`config.mk`:
```
export PLATFORM = asap7
export DESIGN_NAME = ctrl_unit
export DESIGN_NICKNAME = d
export VERILOG_FILES = /design/src/rtl/ctrl_pkg.sv /design/src/rtl/ctrl_decode.sv /design/src/rtl/ctrl_unit.sv
export SDC_FILE = /design/constraint.sdc
export NUM_CORES = 1
export LEC_CHECK = 0
export BUFFER_PORTS_ARGS = -buffer_cell BUFx2_ASAP7_75t_R
export CORE_AREA = 1.5 1.5 5.7 5.9
export CORNER = WC
export CTS_CLUSTER_DIAMETER = 30
export DETAILED_ROUTE_END_ITERATION = 12
export DIE_AREA = 0 0 7.2 7.4
export GPL_ROUTABILITY_DRIVEN = 0
export PLACE_DENSITY = 0.66
export REMOVE_ABC_BUFFERS = 1
export SKIP_CTS_REPAIR_TIMING = 1
export SLEW_MARGIN = 10
export SYNTH_ARGS = -nofsm -noshare
export SYNTH_HDL_FRONTEND = slang
export SYNTH_SLANG_ARGS = --single-unit
```
`constraint.sdc`:
```
# times in ps, capacitances in fF
create_clock -name clk_i -period 280 [get_ports clk_i]
set_input_delay 14 -clock clk_i [delete_from_list [all_inputs] [get_ports clk_i]]
set_output_delay 14 -clock clk_i [all_outputs]
set_load 5 [all_outputs]
```
`src/rtl/ctrl_pkg.sv`:
```
// Shared constants for the accumulator CPU control sequencer: opcodes,
// FSM state encoding, ALU operation selects and decoded instruction classes.
package ctrl_pkg;

    localparam logic [3:0] OP_NOP = 4'h0;
    localparam logic [3:0] OP_LDA = 4'h1;
    localparam logic [3:0] OP_STA = 4'h2;
    localparam logic [3:0] OP_ADD = 4'h3;
    localparam logic [3:0] OP_SUB = 4'h4;
    localparam logic [3:0] OP_JMP = 4'h5;
    localparam logic [3:0] OP_JZ  = 4'h6;
    localparam logic [3:0] OP_HLT = 4'hF;

    localparam logic [2:0] ST_FETCH  = 3'd0;
    localparam logic [2:0] ST_DECODE = 3'd1;
    localparam logic [2:0] ST_MEMRD  = 3'd2;
    localparam logic [2:0] ST_MEMWR  = 3'd3;
    localparam logic [2:0] ST_HALT   = 3'd4;

    localparam logic [1:0] ALU_PASS = 2'b00;
    localparam logic [1:0] ALU_ADD  = 2'b01;
    localparam logic [1:0] ALU_SUB  = 2'b10;

    // Instruction classes: what DECODE does next, independent of the exact opcode.
    localparam logic [2:0] CLS_NOP   = 3'd0;
    localparam logic [2:0] CLS_MEMRD = 3'd1;
    localparam logic [2:0] CLS_MEMWR = 3'd2;
    localparam logic [2:0] CLS_JMP   = 3'd3;
    localparam logic [2:0] CLS_JZ    = 3'd4;
    localparam logic [2:0] CLS_HLT   = 3'd5;

endpackage

```
`src/rtl/ctrl_decode.sv`:
```
// Combinational opcode decoder: opcode -> {class, alu_op, illegal}.
// Opcode 6 decodes as JZ only when CTRL_JZ_EN is defined; otherwise it is illegal.
module ctrl_decode
    import ctrl_pkg::*;
#(
    parameter int OPW = 4
) (
    input  logic [OPW-1:0] op,
    output logic [2:0]     cls,
    output logic [1:0]     alu_op,
    output logic           illegal
);

    logic [3:0] code;

    assign code = 4'(op);

    // Illegal opcodes fall back to the NOP class so they simply return to FETCH.
    always_comb begin
        cls     = CLS_NOP;
        alu_op  = ALU_PASS;
        illegal = 1'b0;
        case (code)
            OP_NOP: cls = CLS_NOP;
            OP_LDA: begin
                cls    = CLS_MEMRD;
                alu_op = ALU_PASS;
            end
            OP_STA: cls = CLS_MEMWR;
            OP_ADD: begin
                cls    = CLS_MEMRD;
                alu_op = ALU_ADD;
            end
            OP_SUB: begin
                cls    = CLS_MEMRD;
                alu_op = ALU_SUB;
            end
            OP_JMP: cls = CLS_JMP;
`ifdef CTRL_JZ_EN
            OP_JZ:  cls = CLS_JZ;
`else
            OP_JZ:  illegal = 1'b1;
`endif
            OP_HLT: cls = CLS_HLT;
            default: illegal = 1'b1;
        endcase
    end

endmodule

```
`src/rtl/ctrl_unit.sv`:
```
// Multi-cycle fetch/decode/execute sequencer for the 8-bit accumulator CPU.
// Optional JZ instruction is enabled by defining CTRL_JZ_EN.
module ctrl_unit
    import ctrl_pkg::*;
#(
    parameter int OPW = 4
) (
    input  logic           clk_i,
    input  logic           rst_i,
    input  logic [OPW-1:0] ir_op_i,
    input  logic           ac_zero_i,
    input  logic           mem_rdy_i,
    output logic           mem_rd_o,
    output logic           mem_wr_o,
    output logic           addr_sel_o,
    output logic           ir_wen_o,
    output logic           pc_inc_o,
    output logic           pc_load_o,
    output logic           ac_wen_o,
    output logic [1:0]     alu_op_o,
    output logic           halted_o,
    output logic           illegal_o
);

    logic [2:0] state;
    logic [2:0] next_state;
    logic [2:0] dec_cls;
    logic [1:0] dec_alu;
    logic       dec_illegal;
    logic [1:0] alu_sel;

    ctrl_decode #(.OPW(OPW)) u_decode (
        .op      (ir_op_i),
        .cls     (dec_cls),
        .alu_op  (dec_alu),
        .illegal (dec_illegal)
    );

    always_ff @(posedge clk_i or negedge rst_i) begin
        if (!rst_i) begin
            state <= ST_FETCH;
        end else begin
            state <= next_state;
        end
    end

    // The ALU select is captured in DECODE so the opcode is only looked at there.
    always_ff @(posedge clk_i or negedge rst_i) begin
        if (!rst_i) begin
            alu_sel <= ALU_PASS;
        end else if (state == ST_DECODE) begin
            alu_sel <= dec_alu;
        end
    end

    always_comb begin
        next_state = state;
        case (state)
            ST_FETCH:  if (mem_rdy_i) next_state = ST_DECODE;
            ST_DECODE: begin
                case (dec_cls)
                    CLS_MEMRD: next_state = ST_MEMRD;
                    CLS_MEMWR: next_state = ST_MEMWR;
                    CLS_HLT:   next_state = ST_HALT;
                    default:   next_state = ST_FETCH;
                endcase
            end
            ST_MEMRD:  if (mem_rdy_i) next_state = ST_FETCH;
            ST_MEMWR:  if (mem_rdy_i) next_state = ST_FETCH;
            ST_HALT:   next_state = ST_HALT;
            default:   next_state = ST_FETCH;
        endcase
    end

    // Mealy strobes; the ready-qualified ones are also masked while reset is held.
    always_comb begin
        mem_rd_o   = 1'b0;
        mem_wr_o   = 1'b0;
        addr_sel_o = 1'b0;
        ir_wen_o   = 1'b0;
        pc_inc_o   = 1'b0;
        pc_load_o  = 1'b0;
        ac_wen_o   = 1'b0;
        alu_op_o   = ALU_PASS;
        halted_o   = 1'b0;
        illegal_o  = 1'b0;
        case (state)
            ST_FETCH: begin
                mem_rd_o = 1'b1;
                ir_wen_o = mem_rdy_i & rst_i;
                pc_inc_o = mem_rdy_i & rst_i;
            end
            ST_DECODE: begin
                pc_load_o = (dec_cls == CLS_JMP) || ((dec_cls == CLS_JZ) && ac_zero_i);
                illegal_o = dec_illegal;
            end
            ST_MEMRD: begin
                mem_rd_o   = 1'b1;
                addr_sel_o = 1'b1;
                alu_op_o   = alu_sel;
                ac_wen_o   = mem_rdy_i & rst_i;
            end
            ST_MEMWR: begin
                mem_wr_o   = 1'b1;
                addr_sel_o = 1'b1;
            end
            ST_HALT:  halted_o = 1'b1;
            default: ;
        endcase
    end

endmodule

```
`asap7_excerpts/config.mk`:
```
# Some lines of asap7/config.mk
# The design's config.mk overrides what is set with ?=.
export DONT_USE_CELLS          = *x1p*_ASAP7* *xp*_ASAP7*
export DONT_USE_CELLS          += SDF* ICG*
export MIN_ROUTING_LAYER       ?= M2
export MIN_CLK_ROUTING_LAYER   ?= M4
export MAX_ROUTING_LAYER       ?= M7
```
`asap7_excerpts/tech.lef`:
```
# Some lines of asap7/lef/asap7_tech_1x_201209.lef
LAYER M2
  TYPE ROUTING ;
  DIRECTION HORIZONTAL ;
  WIDTH 0.018 ;
  PITCH 0.045 0.036 ;
END M2
LAYER M3
  TYPE ROUTING ;
  DIRECTION VERTICAL ;
  PITCH 0.036 ;
  WIDTH 0.018 ;
END M3
LAYER M4
  TYPE ROUTING ;
  DIRECTION HORIZONTAL ;
  PITCH 0.048 ;
  WIDTH 0.024 ;
END M4
LAYER M5
  TYPE ROUTING ;
  DIRECTION VERTICAL ;
  PITCH 0.048 ;
  WIDTH 0.024 ;
END M5
LAYER M6
  TYPE ROUTING ;
  DIRECTION HORIZONTAL ;
  PITCH 0.064 ;
  WIDTH 0.032 ;
END M6
LAYER M7
  TYPE ROUTING ;
  DIRECTION VERTICAL ;
  PITCH 0.064 ;
  WIDTH 0.032 ;
  TYPE ROUTING ;
  DIRECTION VERTICAL ;
END M7
# Some lines of asap7/lef/asap7sc7p5t_28_R_1x_220121a.lef
SITE asap7sc7p5t
  CLASS CORE ;
  SIZE 0.054 BY 0.270 ;
END asap7sc7p5t
```
`asap7_excerpts/setRC.tcl`:
```
# Some lines of asap7/setRC.tcl
# kohm/um and fF/um, for estimates until the routed wires are extracted.
set_layer_rc -layer M2 -resistance 4.62311E-02 -capacitance 1.84542E-01
set_layer_rc -layer M3 -resistance 3.63251E-02 -capacitance 1.53955E-01
set_layer_rc -layer M4 -resistance 2.03083E-02 -capacitance 1.89434E-01
set_layer_rc -layer M5 -resistance 1.93005E-02 -capacitance 1.71593E-01
set_layer_rc -layer M6 -resistance 1.18619E-02 -capacitance 1.76146E-01
set_layer_rc -layer M7 -resistance 1.25311E-02 -capacitance 1.47030E-01
set_wire_rc -signal -resistance 3.23151E-02 -capacitance 1.73323E-01
set_wire_rc -clock -resistance 5.13971E-02 -capacitance 1.44549E-01
```
`asap7_excerpts/cells.lib`:
```
/* Excerpt of the cell library that the flow read, with its values unchanged. Cells: for some kinds
   of gate, the type with the most total area after synthesis (run 1). Some cells of the worst setup
   path after synthesis (run 1) are included. Delay tables are given for some arcs of that path, cut
   to the rows and columns near its slews and loads. The other tables are samples, cut to their
   first index points. Units and nominal conditions, the same in each file, are given once. Other
   cells, attributes and tables are omitted. */
/* asap7/lib/NLDM/asap7sc7p5t_AO_RVT_SS_nldm_211120.lib.gz */
library (asap7sc7p5t_AO_RVT_SS_nldm_211120) {
  delay_model : table_lookup;
  capacitive_load_unit (1,ff);
  leakage_power_unit : "1pW";
  time_unit : "1ps";
  voltage_unit : "1V";
  input_threshold_pct_fall : 50;
  input_threshold_pct_rise : 50;
  nom_temperature : 100;
  nom_voltage : 0.63;
  output_threshold_pct_fall : 50;
  output_threshold_pct_rise : 50;
  slew_lower_threshold_pct_fall : 10;
  slew_lower_threshold_pct_rise : 10;
  slew_upper_threshold_pct_fall : 90;
  slew_upper_threshold_pct_rise : 90;
  operating_conditions (PVT_0P63V_100C) {
    process : 1;
    temperature : 100;
    voltage : 0.63;
  }
  cell (AO21x1_ASAP7_75t_R) {
    area : 0.08748;
    leakage_power () {
      value : 1595.57;
    }
    pin (Y) {
      direction : output;
      function : "(A1 * A2) + (B)";
      max_capacitance : 46.08;
    }
    pin (A1) {
      direction : input;
      capacitance : 0.514506;
    }
    pin (A2) {
      direction : input;
      capacitance : 0.528252;
    }
    pin (B) {
      direction : input;
      capacitance : 0.529141;
    }
  }
}
/* asap7/lib/NLDM/asap7sc7p5t_INVBUF_RVT_SS_nldm_220122.lib.gz */
library (asap7sc7p5t_INVBUF_RVT_SS_nldm_211120) {
  lu_table_template (delay_template_7x7_x1) {
    variable_1 : input_net_transition;
    variable_2 : total_output_net_capacitance;
  }
  cell (BUFx2_ASAP7_75t_R) {
    area : 0.0729;
    pin (Y) {
      direction : output;
      function : "A";
      max_capacitance : 92.16;
      timing () {
        related_pin : "A";
        timing_sense : positive_unate;
        timing_type : combinational;
        cell_rise (delay_template_7x7_x1) {
          index_1 ("40, 80");
          index_2 ("2.88, 5.76");
          values ( \
            "41.9959, 51.6744", \
            "52.3365, 62.1418" \
          );
        }
      }
    }
    pin (A) {
      direction : input;
      capacitance : 0.5065;
    }
  }
}
/* asap7/lib/NLDM/asap7sc7p5t_SEQ_RVT_SS_nldm_220123.lib */
library (asap7sc7p5t_SEQ_RVT_SS_nldm_220123) {
  lu_table_template (delay_template_7x7) {
    variable_1 : input_net_transition;
    variable_2 : total_output_net_capacitance;
  }
  power_lut_template (passive_power_template_7x1) {
    variable_1 : input_transition_time;
  }
  cell (DFFASRHQNx1_ASAP7_75t_R) {
    area : 0.37908;
    leakage_power () {
      value : 4004.39;
    }
    pin (QN) {
      direction : output;
      function : "IQN";
      max_capacitance : 46.08;
      timing () {
        related_pin : "CLK";
        timing_sense : non_unate;
        timing_type : rising_edge;
        cell_rise (delay_template_7x7) {
          index_1 ("5, 10");
          index_2 ("1.44, 2.88, 5.76");
          values ( \
            "83.5419, 97.0244, 119.339", \
            "85.3986, 98.8772, 121.191" \
          );
        }
      }
    }
    pin (CLK) {
      direction : input;
      capacitance : 0.433982;
      internal_power () {
        when : "(!D * !RESETN * !SETN * !QN)";
        rise_power (passive_power_template_7x1) {
          index_1 ("5, 10");
          values ( \
            "0.212268, 0.210696" \
          );
        }
      }
    }
    pin (D) {
      direction : input;
      capacitance : 0.527811;
    }
    pin (RESETN) {
      direction : input;
      capacitance : 0.704025;
    }
    pin (SETN) {
      direction : input;
      capacitance : 1.02641;
    }
    ff (IQN,IQNN) {
      clear : "!SETN";
      clocked_on : "CLK";
      next_state : "!D";
      preset : "!RESETN";
    }
  }
}
/* asap7/lib/NLDM/asap7sc7p5t_SIMPLE_RVT_SS_nldm_211120.lib.gz */
library (asap7sc7p5t_SIMPLE_RVT_SS_nldm_211120) {
  lu_table_template (delay_template_7x7_x1) {
    variable_1 : input_net_transition;
    variable_2 : total_output_net_capacitance;
  }
  cell (AND2x2_ASAP7_75t_R) {
    area : 0.08748;
    pin (Y) {
      direction : output;
      function : "(A * B)";
      max_capacitance : 92.16;
      timing () {
        related_pin : "B";
        timing_sense : positive_unate;
        timing_type : combinational;
        cell_rise (delay_template_7x7_x1) {
          index_1 ("20, 40, 80");
          index_2 ("5.76, 11.52");
          values ( \
            "48.544, 67.4141", \
            "54.791, 73.6516", \
            "64.3634, 83.3068" \
          );
        }
      }
    }
    pin (A) {
      direction : input;
      capacitance : 0.447496;
    }
    pin (B) {
      direction : input;
      capacitance : 0.490388;
    }
  }
  cell (AND3x1_ASAP7_75t_R) {
    area : 0.08748;
    leakage_power () {
      value : 1507.8;
    }
    pin (Y) {
      direction : output;
      function : "(A * B * C)";
      max_capacitance : 46.08;
    }
    pin (A) {
      direction : input;
      capacitance : 0.548668;
    }
    pin (B) {
      direction : input;
      capacitance : 0.511133;
    }
    pin (C) {
      direction : input;
      capacitance : 0.510343;
    }
  }
  cell (AND4x2_ASAP7_75t_R) {
    area : 0.11664;
    pin (Y) {
      direction : output;
      function : "(A * B * C * D)";
      max_capacitance : 92.16;
      timing () {
        related_pin : "D";
        timing_sense : positive_unate;
        timing_type : combinational;
        cell_rise (delay_template_7x7_x1) {
          index_1 ("40, 80");
          index_2 ("1.44, 2.88, 5.76");
          values ( \
            "58.718, 66.1273, 78.1732", \
            "64.6228, 72.1433, 84.1994" \
          );
        }
      }
    }
    pin (A) {
      direction : input;
      capacitance : 0.551918;
    }
    pin (B) {
      direction : input;
      capacitance : 0.510145;
    }
    pin (C) {
      direction : input;
      capacitance : 0.506516;
    }
    pin (D) {
      direction : input;
      capacitance : 0.524189;
    }
  }
}
```
=== Cells and area after synthesis (run 1), for the excerpt's cell types ===
{| class="wikitable"
|+ Instances and area
! cell !! number !! area (sq um)
|-
| DFFASRHQNx1 || 5 || 1.895
|-
| AND3x1 || 8 || 0.700
|-
| AO21x1 || 4 || 0.350
|-
| AND4x2 || 1 || 0.117
|-
| AND2x2 || 1 || 0.087
|-
| BUFx2 || 1 || 0.073
|-
| other types (16) || 28 || 2.624
|-
| all cells || 48 || 5.847
|}

=== Slew, load and delay along the worst setup path after synthesis (run 1) ===
No wires, ideal clock.

* Path kind: register to output
* Launch clock arrival: 0.0 ps

{| class="wikitable"
|+ Arc by arc
! cell !! pins !! edges !! input slew (ps) !! fanout !! load (fF) !! cell delay (ps)
|-
| DFFASRHQNx1 || CLK->QN || rise->rise || 0.0 || 7 || 3.81 || 102.4
|-
| AND2x2 || B->Y || rise->rise || 74.7 || 5 || 7.07 || 67.4
|-
| AND4x2 || D->Y || rise->rise || 58.2 || 2 || 5.51 || 79.9
|-
| BUFx2 || A->Y || rise->rise || 56.1 || 1 || 5.00 || 53.3
|}

* Arrival time: 303.0 ps
* Data required time: 266.0 ps
* Path slack: -37.0 ps

==> summary.md, run 1 <==
| Metric | Value |
|---|---|
| Tot GR Track Use | `3.446%` |
| RSZ-0062 raised after global routing | `true` |
| Slew HR | `78.59%` |
| Switching part of the total | `41.42%` |
| Cell Pwr Density | `12850 nW/um2` |
| Max-slew violation count | `0` |
| # placed instances | `102` |
| Global-route wire length before repair | `224 um` |
| Post-synth top area share | `32.42%` |
| Setup TNS | `-345.5 ps` |
| Logic pwr share | `65.9%` |
| Post-synthesis sequential area ratio | `32.42%` |
| Least-Margin Pin Slew | `68.51 ps` |
| Avg Cell Area, Syn | `0.1218 um2` |
| # IOs | `19` |
| Number of global-route vias before repair | `513` |
| Final worst path period need | `325.8 ps` |
| Fin. Hold Viols | `0` |
| Total grt overflow | `0` |
| Share of layout cells above drive strength 1 | `52.44%` |
| CTS tree | `done` |
| Critical path capture point type | `output pin` |
| Htree depth | `1` |
| Synth Cell Area | `5.847 um2` |
| Cts bufs inserted | `3` |
| Max Clk Rate | `3069 MHz` |
| CTS root buf | `BUFx2` |
| Synth Instances | `48` |
| Input/output buffers | `17` |
| Post-Route WL | `142 um` |
| Crit path arrival time | `312 ps` |
| Cell leakage power | `0.1212 uW` |
| DRC | `0` |
| Hold WC Path Type | `in -> reg` |
| Status | `finished, violations left` |
| Fin Hold WS | `3.267 ps` |
| Clock Latency Late Sink | `52 ps` |
| Synthesized flop and latch total | `5` |
| Initial Utilization | `34.72%` |
| Antenna Cells | `0` |
| Non-Filler Instances | `112` |
| Vias/cell | `4.973` |
| Ys Warns | `1` |
| Violations in the final reports | `setup timing` |
| Max Cap Viol | `0` |
| Count of different cell masters after synthesis | `22` |
| Type of origin of the critical path | `flip-flop` |
| Setup slack after layout | `-45.83 ps` |
| Area grow syn2layout | `62.33%` |
| Chip height | `7.400 um` |
| DRT Pass-1 Iters | `2` |
| Largest net degree at the start of global routing | `8` |
| Area contributors post-synth | `DFFASRHQNx1 (32%), AND3x1 (12%), AO21x1 (6.0%)` |
| # rows | `15` |
| Final setup fails | `12` |
| Crit path max fanout | `3` |
| Total Die Area | `53.28 um2` |
| Setup CP Type | `reg -> out` |
| Final nets | `91` |
| Tcrit/Tclk final | `116.4%` |
| Max clock buf depth | `2` |
| Setup Slack @ Placement | `-1.332 ps` |
| Die extent in x | `7.200 um` |
| CTS clk-pin slew, worst paths | `20 ps` |
| Dpl hpwl | `118.3 um` |
| WP data required | `266 ps` |
| 1st-iter DRT viols | `5` |
| CTS Sinks | `5` |
| Via count | `557` |
| VDD IR-drop max | `2.744 mV` |
| Layout Skew | `2.970 ps` |
| Clock power frac | `14.9%` |
| Sw power | `50.53 uW` |
| Fin util | `56.36%` |
| Wire per inst | `1.268 um` |
| CORE AREA | `16.84 um2` |
| Cell accounting for the most synthesized area | `DFFASRHQNx1` |
| Part of the power in registers | `19.2%` |
| Pint | `71.35 uW` |
| ANT nets after route | `0` |
cell type report:
class,instances,area (um2)
Clock buffer,4,0.2916
Tie cell,5,0.2187
Multi-Input combinational cell,30,3.266
Timing Repair Buffer,29,2.479
Inverter,9,0.4666
Tap cell,30,0.8748
Fill cell,109,7.348
Sequential cell,5,1.895
worst max-delay path, cell delays in order, from the launching register on:
cell and delay [ps]:
DFFASRHQNx1 98, BUFx3 39, AND3x4 40, AND4x1 45, BUFx3 37
Yosys cell counts:
master and number:
AO22x1 1, OA31x2 1, AND4x1 3, BUFx3 1
AO32x1 1, AND4x2 1, OR3x1 1, AND2x2 1
XNOR2x2 1, BUFx2 1, AND5x1 1, INVx3 2
AND2x4 2, NOR2x1 3, AO21x1 4, AND3x1 8
OA211x2 1, BUFx6f 1, INVx1 7, DFFASRHQNx1 5
TIEHIx1 1, NAND2x1 1
power by group through the flow:
stage / clock network [uW] / registers, uW / logic (uW)
2_1_floorplan: 0 / 25.8 / 43.1
5_1_grt: 19.2 / 23.7 / 83.7
4_1_cts: 18.4 / 23.8 / 67.4
3_3_place_gp: 0 / 23.8 / 66.9
3_5_place_dp: 0 / 24.1 / 67.1
6_report: 18.1 / 23.4 / 80.4
final timing paths:
path | start | to | slack [ps] | depth (start not counted)
max | state[1] | pc_load_o | -46 | 4
min | ir_op_i[0] | alu_sel[0] | 3 | 2
max reg2reg | state[1] | alu_sel[0] | -13 | 4
min reg2reg | alu_sel[0] | alu_sel[0] | 106 | 2
max in group asynchronous | rst_i | alu_sel[1] | 255 | 3
min in group asynchronous | rst_i | state[1] | 7 | 3
cells by family (layout without fill, tap and decap cells):
family,Yosys count,after routing,share of synthesized area [%]
AND/OR/NAND/NOR,21,21,35.16
buffers and inverters,12,42,12.97
AO/OA/AOI/OAI,8,8,15.96
flip-flops,5,5,32.42
other,1,5,0.7481
XOR/XNOR,1,1,2.743
cells in the final DEF, fill, tap and decap left out:
cell type    count
INVx3            1
XNOR2x2          1
AND3x4           1
TIEHIx1          5
INVx4            1
BUFx6f           3
AND2x4           2
AND5x1           1
AO22x1           1
AO32x1           1
DFFASRHQNx1      5
NOR2x1           3
AND3x1           7
AND4x1           3
BUFx3           10
OA211x2          1
AND2x2           1
OR3x1            1
AND4x2           1
NAND2x1          1
OA31x2           1
AO21x1           4
BUFx2           20
INVx1            7
metrics by stage:
stage	total power, uW	instance area (um2)
floorplan	68.88	5.715
global placement	90.68	8.281
detailed placement	91.22	8.281
CTS	109.6	8.573
global route	126.6	9.492
finish	122.0	9.492
per-layer routing:
| layer | track usage, % | vias to the layer above | wire [um] |
|---|---|---|---|
| M2 | 6.713 | 296 | 55 |
| M7 | 0 | - | 0 |
| M3 | 6.095 | 30 | 61 |
| M4 | 2.390 | 5 | 18 |
| M5 | 1.915 | 0 | 6 |
| M6 | 0 | 0 | 0 |
| M1 | - | 226 | - |
state kept, by name, summed over array words and instances (netlist names):
signal / count
state: 3
alu_sel: 2
(Power assumes the default switching activity.)
==> run 2: changes to the inputs <==
- CORE_AREA: 1.5 1.5 5.7 5.9 -> 1.5 1.5 5.6 5.8
- DIE_AREA: 0 0 7.2 7.4 -> 0 0 7.1 7.3
- PLACE_DENSITY: 0.66 -> not set
- PLACE_DENSITY_LB_ADDON: not set -> 0.08
==> run 2 against run 1 <==
Effect of this change: the flow still finishes with violations (setup timing); via count down 1.4%; wire length grew 0.70%; setup slack worse by 0.61 ps; clock power down 3%; critical path type unchanged; critical endpoint unchanged; largest cell class unchanged.
==> summary.md, run 2 (synthesis gave the netlist of run 1 again) <==
| Metric | Value |
|---|---|
| # placed instances | `101 (-0.98%)` |
| Commonest non-fill, non-tap cells in the layout | `BUFx2 (22), BUFx3 (9), AND3x1 (7), INVx1 (6)` |
| Clock Latency Late Sink | `51 ps (about the same)` |
| CORE AREA | `16.40 um2 (-2.6%)` |
| Setup slack after layout | `-46.45 ps (-0.6135 ps)` |
| Max-slew violation count | `0 (unchanged)` |
| Vias/cell | `4.902 (-1.4%)` |
| Status | `finished, violations left` |
| Most flop-heavy register | `state` |
| Logic pwr share | `66.5% (+0.6 points)` |
| Max Clk Rate | `3063 MHz (-0.19%)` |
| Non-Filler Instances | `112 (unchanged)` |
| Htree depth | `1 (unchanged)` |
| CTS clk-pin slew, worst paths | `19 ps (-2 ps)` |
| Crit path arrival time | `312 ps (about the same)` |
| Post-Route WL | `143 um (+0.70%)` |
| Tot GR Track Use | `3.358% (-0.088 points)` |
| End of the worst register-to-register path | `alu_sel[0]` |
| Fin Hold WS | `3.902 ps (+0.6350 ps)` |
| Critical path, cell by cell | `INVx3, AND3x4, AND4x1, BUFx3` |
| Die extent in x | `7.100 um (-1.4%)` |
| Total Die Area | `51.83 um2 (-2.7%)` |
| Tcrit/Tclk final | `116.6% (+0.22 points)` |
| Clock power frac | `14.5% (-0.4 points)` |
| Max reg flops | `3 (unchanged)` |
| Final setup fails | `12 (unchanged)` |
| Final worst path period need | `326.4 ps (+0.6135 ps)` |
| CTS tree | `done` |
| Pint | `70.90 uW (-0.64%)` |
| Max clock buf depth | `2 (unchanged)` |
| Cell Pwr Density | `12850 nW/um2 (about the same)` |
| Worst path slowest cell | `DFFASRHQNx1` |
| RSZ-0062 raised after global routing | `true` |
| Dpl hpwl | `115.3 um (-2.5%)` |
| Commonest non-fill, non-tap cell in the layout | `BUFx2` |
| Least-Margin Pin Slew | `64.57 ps (-3.945 ps)` |
| Worst R2R Path Depth | `4 (unchanged)` |
| Setup CP Type | `reg -> out` |
| # IOs | `19 (unchanged)` |
| Final instance area | `9.419 um2 (-0.77%)` |
| Initial Utilization | `35.65% (+0.93 points)` |
| Via count | `549 (-1.4%)` |
| Violations in the final reports | `setup timing` |
| Type of origin of the critical path | `flip-flop` |
| # rows | `15 (unchanged)` |
| Cell leakage power | `0.1159 uW (-4.4%)` |
| End of the critical path | `pc_load_o` |
| Wire per inst | `1.277 um (+0.70%)` |
| M4 wire len | `9 um (-50%)` |
| Share of layout cells above drive strength 1 | `53.66% (+1.2 points)` |
| Layout Skew | `2.683 ps (-0.2876 ps)` |
| M3 wire len | `70 um (+15%)` |
| Worst reg2reg setup slack | `-14 ps (-2 ps)` |
| M2 wire length | `54 um (-1.8%)` |
| CTS Sinks | `5 (unchanged)` |
| Hold Crit Start | `ir_op_i[0]` |
| VDD IR-drop max | `3.145 mV (+15%)` |
| Antenna Cells | `0 (unchanged)` |
| Area after DPL | `8.194 um2 (-1.1%)` |
| Chip height | `7.300 um (-1.4%)` |
| Top Registers | `state x3, alu_sel x2` |
| WP data required | `266 ps (about the same)` |
| Fin. Hold Viols | `0 (unchanged)` |
| Hold WC Path Type | `in -> reg` |
| Cts bufs inserted | `3 (unchanged)` |
| Sw power | `50.03 uW (-0.99%)` |
| Slew HR | `79.82% (+1.2 points)` |
| Part of the power in registers | `19.0% (-0.2 points)` |
| Crit path max fanout | `5 (+2)` |
| Switching part of the total | `41.33% (-0.085 points)` |
| DRT Pass-1 Iters | `2 (unchanged)` |
| Total grt overflow | `0 (unchanged)` |
| DRC | `0 (unchanged)` |
| Max Cap Viol | `0 (unchanged)` |
| Largest net degree at the start of global routing | `8 (unchanged)` |
| Global-route wire length before repair | `217 um (-3.1%)` |
| Input/output buffers | `17 (unchanged)` |
| Critical R2R Launch | `state[2]` |
| ANT nets after route | `0 (unchanged)` |
| CTS root buf | `BUFx2` |
| Area grow syn2layout | `61.09%` |
| Number of global-route vias before repair | `530 (+3.3%)` |
| Critical path capture point type | `output pin` |
| Final nets | `91 (unchanged)` |
| Worst setup startpoint | `state[0]` |
| Crit path largest cell delay | `109 ps (+11 ps)` |
| 1st-iter DRT viols | `4 (-1)` |
-- run 2: worst min path at each step --
stage	cells past startpoint	endpoint
after floorplan	0	alu_sel[0]
after global placement	1	state[1]
after detailed placement	1	state[0]
after CTS	1	state[0]
after global routing	2	alu_sel[0]
final	2	alu_sel[0]
-- run 2: through the flow --
step	setup TNS (ps)	total power, uW	util [%]	setup slack (ps)
6_report	-355.7	121.0	57.42	-46.45
5_1_grt	-471.2	125.6	57.42	-53.63
4_1_cts	-405.0	106.8	51.73	-69.25
3_5_place_dp	-9.488	89.24	49.96	-9.033
3_3_place_gp	-5.349	89.04	49.96	-5.349
2_1_floorplan	-23.69	68.88	-	-15.73
-- run 2: area by class of cell --
class / count / area [um2]
clock buffers: 4 / 0.2916
repair buffers: 29 / 2.391
inverters: 9 / 0.4811
flip-flops and latches: 5 / 1.895
fillers: 116 / 6.984
tie cells: 5 / 0.2187
well taps: 30 / 0.8748
multi-input cells: 30 / 3.266
-- run 2: layer usage --
layer | vias up | GRT usage [%] | part of all wire, %
M1 | 226 | - | -
M3 | 34 | 6.494 | 49
M6 | 0 | 0 | 0
M4 | 9 | 1.135 | 6.3
M2 | 280 | 6.061 | 38
M5 | 0 | 2.884 | 5.6
M7 | - | 0 | 0
-- run 2: critical path: cells and delay by family (launching register included) --
kind | cells | cell delay (ps)
flip-flops | 1 | 109
AND/OR/NAND/NOR | 2 | 91
buffers and inverters | 2 | 60
-- run 2: power groups by stage --
| stage | Combinational [uW] | Clock [uW] | Sequential [uW] |
|---|---|---|---|
| after global routing | 83.9 | 18.5 | 23.2 |
| after detailed placement | 65.8 | 0 | 23.5 |
| final | 80.5 | 17.6 | 23.0 |
| after global placement | 65.8 | 0 | 23.3 |
| after CTS | 65.9 | 17.7 | 23.2 |
| after floorplan | 43.1 | 0 | 25.8 |
==> run 3: changes to the inputs <==
- clock period: 280 -> 265 ps (I/O delays scaled with it)
==> run 3 against run 2 <==
Effect of this change: utilization rose by 0.089 points; sequential power increased by 4%; hold slack lost 2.0 ps; global-route usage barely moved; first-iteration DRC count rose by 130%; sequential share of layout area about the same; highest routed layer unchanged; critical endpoint unchanged; clock-buffer cell count unchanged; non-clock buffer count fell by 1; register-to-register slack better by 2 ps; total power grew 4.8%; the run still ends with setup timing unresolved; combinational power increased by 4.6%.
==> summary.md, run 3 (synthesis gave the netlist of run 1 again) <==
| Metric | Value |
|---|---|
| # IOs | `19 (unchanged)` |
| Part of the power in registers | `19.0% (about the same)` |
| Commonest non-fill, non-tap cell in the layout | `BUFx2` |
| Htree depth | `1 (unchanged)` |
| Via count | `514 (-6.4%)` |
| Violations in the final reports | `setup timing` |
| 1st-iter DRT viols | `9 (+5)` |
| Crit path arrival time | `306 ps (-6 ps)` |
| Post-Route WL | `132 um (-7.7%)` |
| Type of origin of the critical path | `flip-flop` |
| # rows | `15 (unchanged)` |
| Cell Pwr Density | `13440 nW/um2 (+4.6%)` |
| Sw power | `52.41 uW (+4.7%)` |
| Least-Margin Pin Slew | `63.41 ps (-1.156 ps)` |
| Max reg flops | `3 (unchanged)` |
| CTS root buf | `BUFx2` |
| Max-slew violation count | `0 (unchanged)` |
| # placed instances | `101 (unchanged)` |
| CTS tree | `done` |
| Antenna Cells | `0 (unchanged)` |
| Setup TNS | `-447.1 ps (-91.35 ps)` |
| Max clock buf depth | `2 (unchanged)` |
| Global-route wire length before repair | `217 um (unchanged)` |
| CORE AREA | `16.40 um2 (unchanged)` |
| Logic pwr share | `66.4% (about the same)` |
| Setup Slack @ Placement | `-18.07 ps (-9.040 ps)` |
| Slew HR | `80.18% (+0.36 points)` |
| Chip height | `7.300 um (unchanged)` |
| Layout Skew | `2.262 ps (-0.4207 ps)` |
| Max Clk Rate | `3129 MHz` |
| Fin util | `57.51% (+0.089 points)` |
| Top Registers | `state x3, alu_sel x2` |
| Setup slack after layout | `-54.58 ps (-8.137 ps)` |
| Max Cap Viol | `0 (unchanged)` |
| Pint | `74.29 uW (+4.8%)` |
| Clock Latency Late Sink | `51 ps (about the same)` |
| Final worst path period need | `319.6 ps` |
| Hold WC Path Type | `in -> reg` |
| Crit path max fanout | `5 (unchanged)` |
| Cell leakage power | `0.1098 uW (-5.2%)` |
| Non-Filler Instances | `111 (-0.89%)` |
| WP data required | `252 ps (-14 ps)` |
| Commonest non-fill, non-tap cells in the layout | `BUFx2 (25), INVx1 (7), AND3x1 (7)` |
| Critical R2R Launch | `state[0]` |
| Final nets | `90 (-1.1%)` |
| Switching part of the total | `41.33% (about the same)` |
| Total Die Area | `51.83 um2 (unchanged)` |
| Wire per inst | `1.189 um (-6.9%)` |
| Share of layout cells above drive strength 1 | `53.09% (-0.57 points)` |
| Die extent in x | `7.100 um (unchanged)` |
| Fin. Hold Viols | `0 (unchanged)` |
| Status | `finished, violations left` |
| DRT Pass-1 Iters | `3 (+1)` |
| Critical path capture point type | `output pin` |
| Largest net degree at the start of global routing | `8 (unchanged)` |
| Setup CP Type | `reg -> out` |
| Worst setup startpoint | `state[0]` |
| Number of global-route vias before repair | `523 (-1.3%)` |
| ANT nets after route | `0 (unchanged)` |
| Input/output buffers | `17 (unchanged)` |
| Clock power frac | `14.6% (about the same)` |
| Initial Utilization | `35.65% (unchanged)` |
| Area grow syn2layout | `61.34%` |
| FILL cells | `112 (-3.4%)` |
| CTS clk-pin slew, worst paths | `18 ps (about the same)` |
| Most flop-heavy register | `state` |
| VDD IR-drop max | `3.272 mV (+4.1%)` |
| CTS Sinks | `5 (unchanged)` |
| Hold Crit Start | `ir_op_i[0]` |
| Tot GR Track Use | `3.344% (-0.014 points)` |
| Dpl hpwl | `112.9 um (-2.1%)` |
| Cts bufs inserted | `3 (unchanged)` |
| Vias/cell | `4.631 (-5.5%)` |
| Final setup fails | `13 (+1)` |
| Tcrit/Tclk final | `120.6%` |
| RSZ-0062 raised after global routing | `true` |
| Total grt overflow | `0 (unchanged)` |
| DRC | `0 (unchanged)` |
[run 3: cell types whose count changed in the layout (fill, tap and decap cells not counted), sizes merged]
cell  previous run  this run
BUF             33        32
[run 3: power by group through the flow]
stage          Combinational, uW  Clock, uW  Sequential (uW)
2_1_floorplan               45.5          0             27.3
6_report                    84.2       18.5             24.0
5_1_grt                     88.3       19.4             24.4
4_1_cts                     70.7       18.7             24.4
3_3_place_gp                70.6          0             24.6
3_5_place_dp                70.5          0             24.6
[run 3: metal layers]
| metal | wire [um] | global-route usage, % | share of wire (%) | vias to the layer above |
|---|---|---|---|---|
| M1 | - | - | - | 224 |
| M2 | 52 | 6.488 | 39 | 255 |
| M3 | 59 | 6.242 | 45 | 24 |
| M4 | 7 | 0.8110 | 5.3 | 11 |
| M5 | 12 | 2.969 | 9.1 | 0 |
| M6 | 0 | 0 | 0 | 0 |
| M7 | 0 | 0 | 0 | - |
[run 3: cell type report]
type                            count  area, um2  share of cell area, %
Timing Repair Buffer               28      2.260                  23.96
Multi-Input combinational cell     30      3.441                  36.48
Clock buffer                        4     0.2916                  3.091
Inverter                            9     0.4520                  4.791
Tap cell                           30     0.8748                  9.274
Sequential cell                     5      1.895                  20.09
Tie cell                            5     0.2187                  2.318
[run 3: critical path: stages (launching register included)]
cell         delay, ps
DFFASRHQNx1        107
INVx3               20
AND3x4              43
AND4x1              47
BUFx3               37
[run 3: path summary, 6_finish.rpt]
kind / endpoint / slack (ps) / depth (start not counted)
max reg2reg: alu_sel[0] / -12 / 4
min in group asynchronous: state[1] / 6 / 3
min reg2reg: alu_sel[0] / 103 / 2
max: pc_load_o / -55 / 4
min: alu_sel[0] / 2 / 2
max in group asynchronous: state[2] / 242 / 3
[run 3: stage by stage]
stage | hold slack, ps | cell area, um2 | total power [uW]
2_1_floorplan | -15.00 | 5.715 | 72.78
3_3_place_gp | 13.01 | 8.223 | 95.20
3_5_place_dp | 12.47 | 8.223 | 95.14
4_1_cts | -42.49 | 8.515 | 113.8
5_1_grt | 2.971 | 9.433 | 132.1
6_report | 1.942 | 9.433 | 126.8
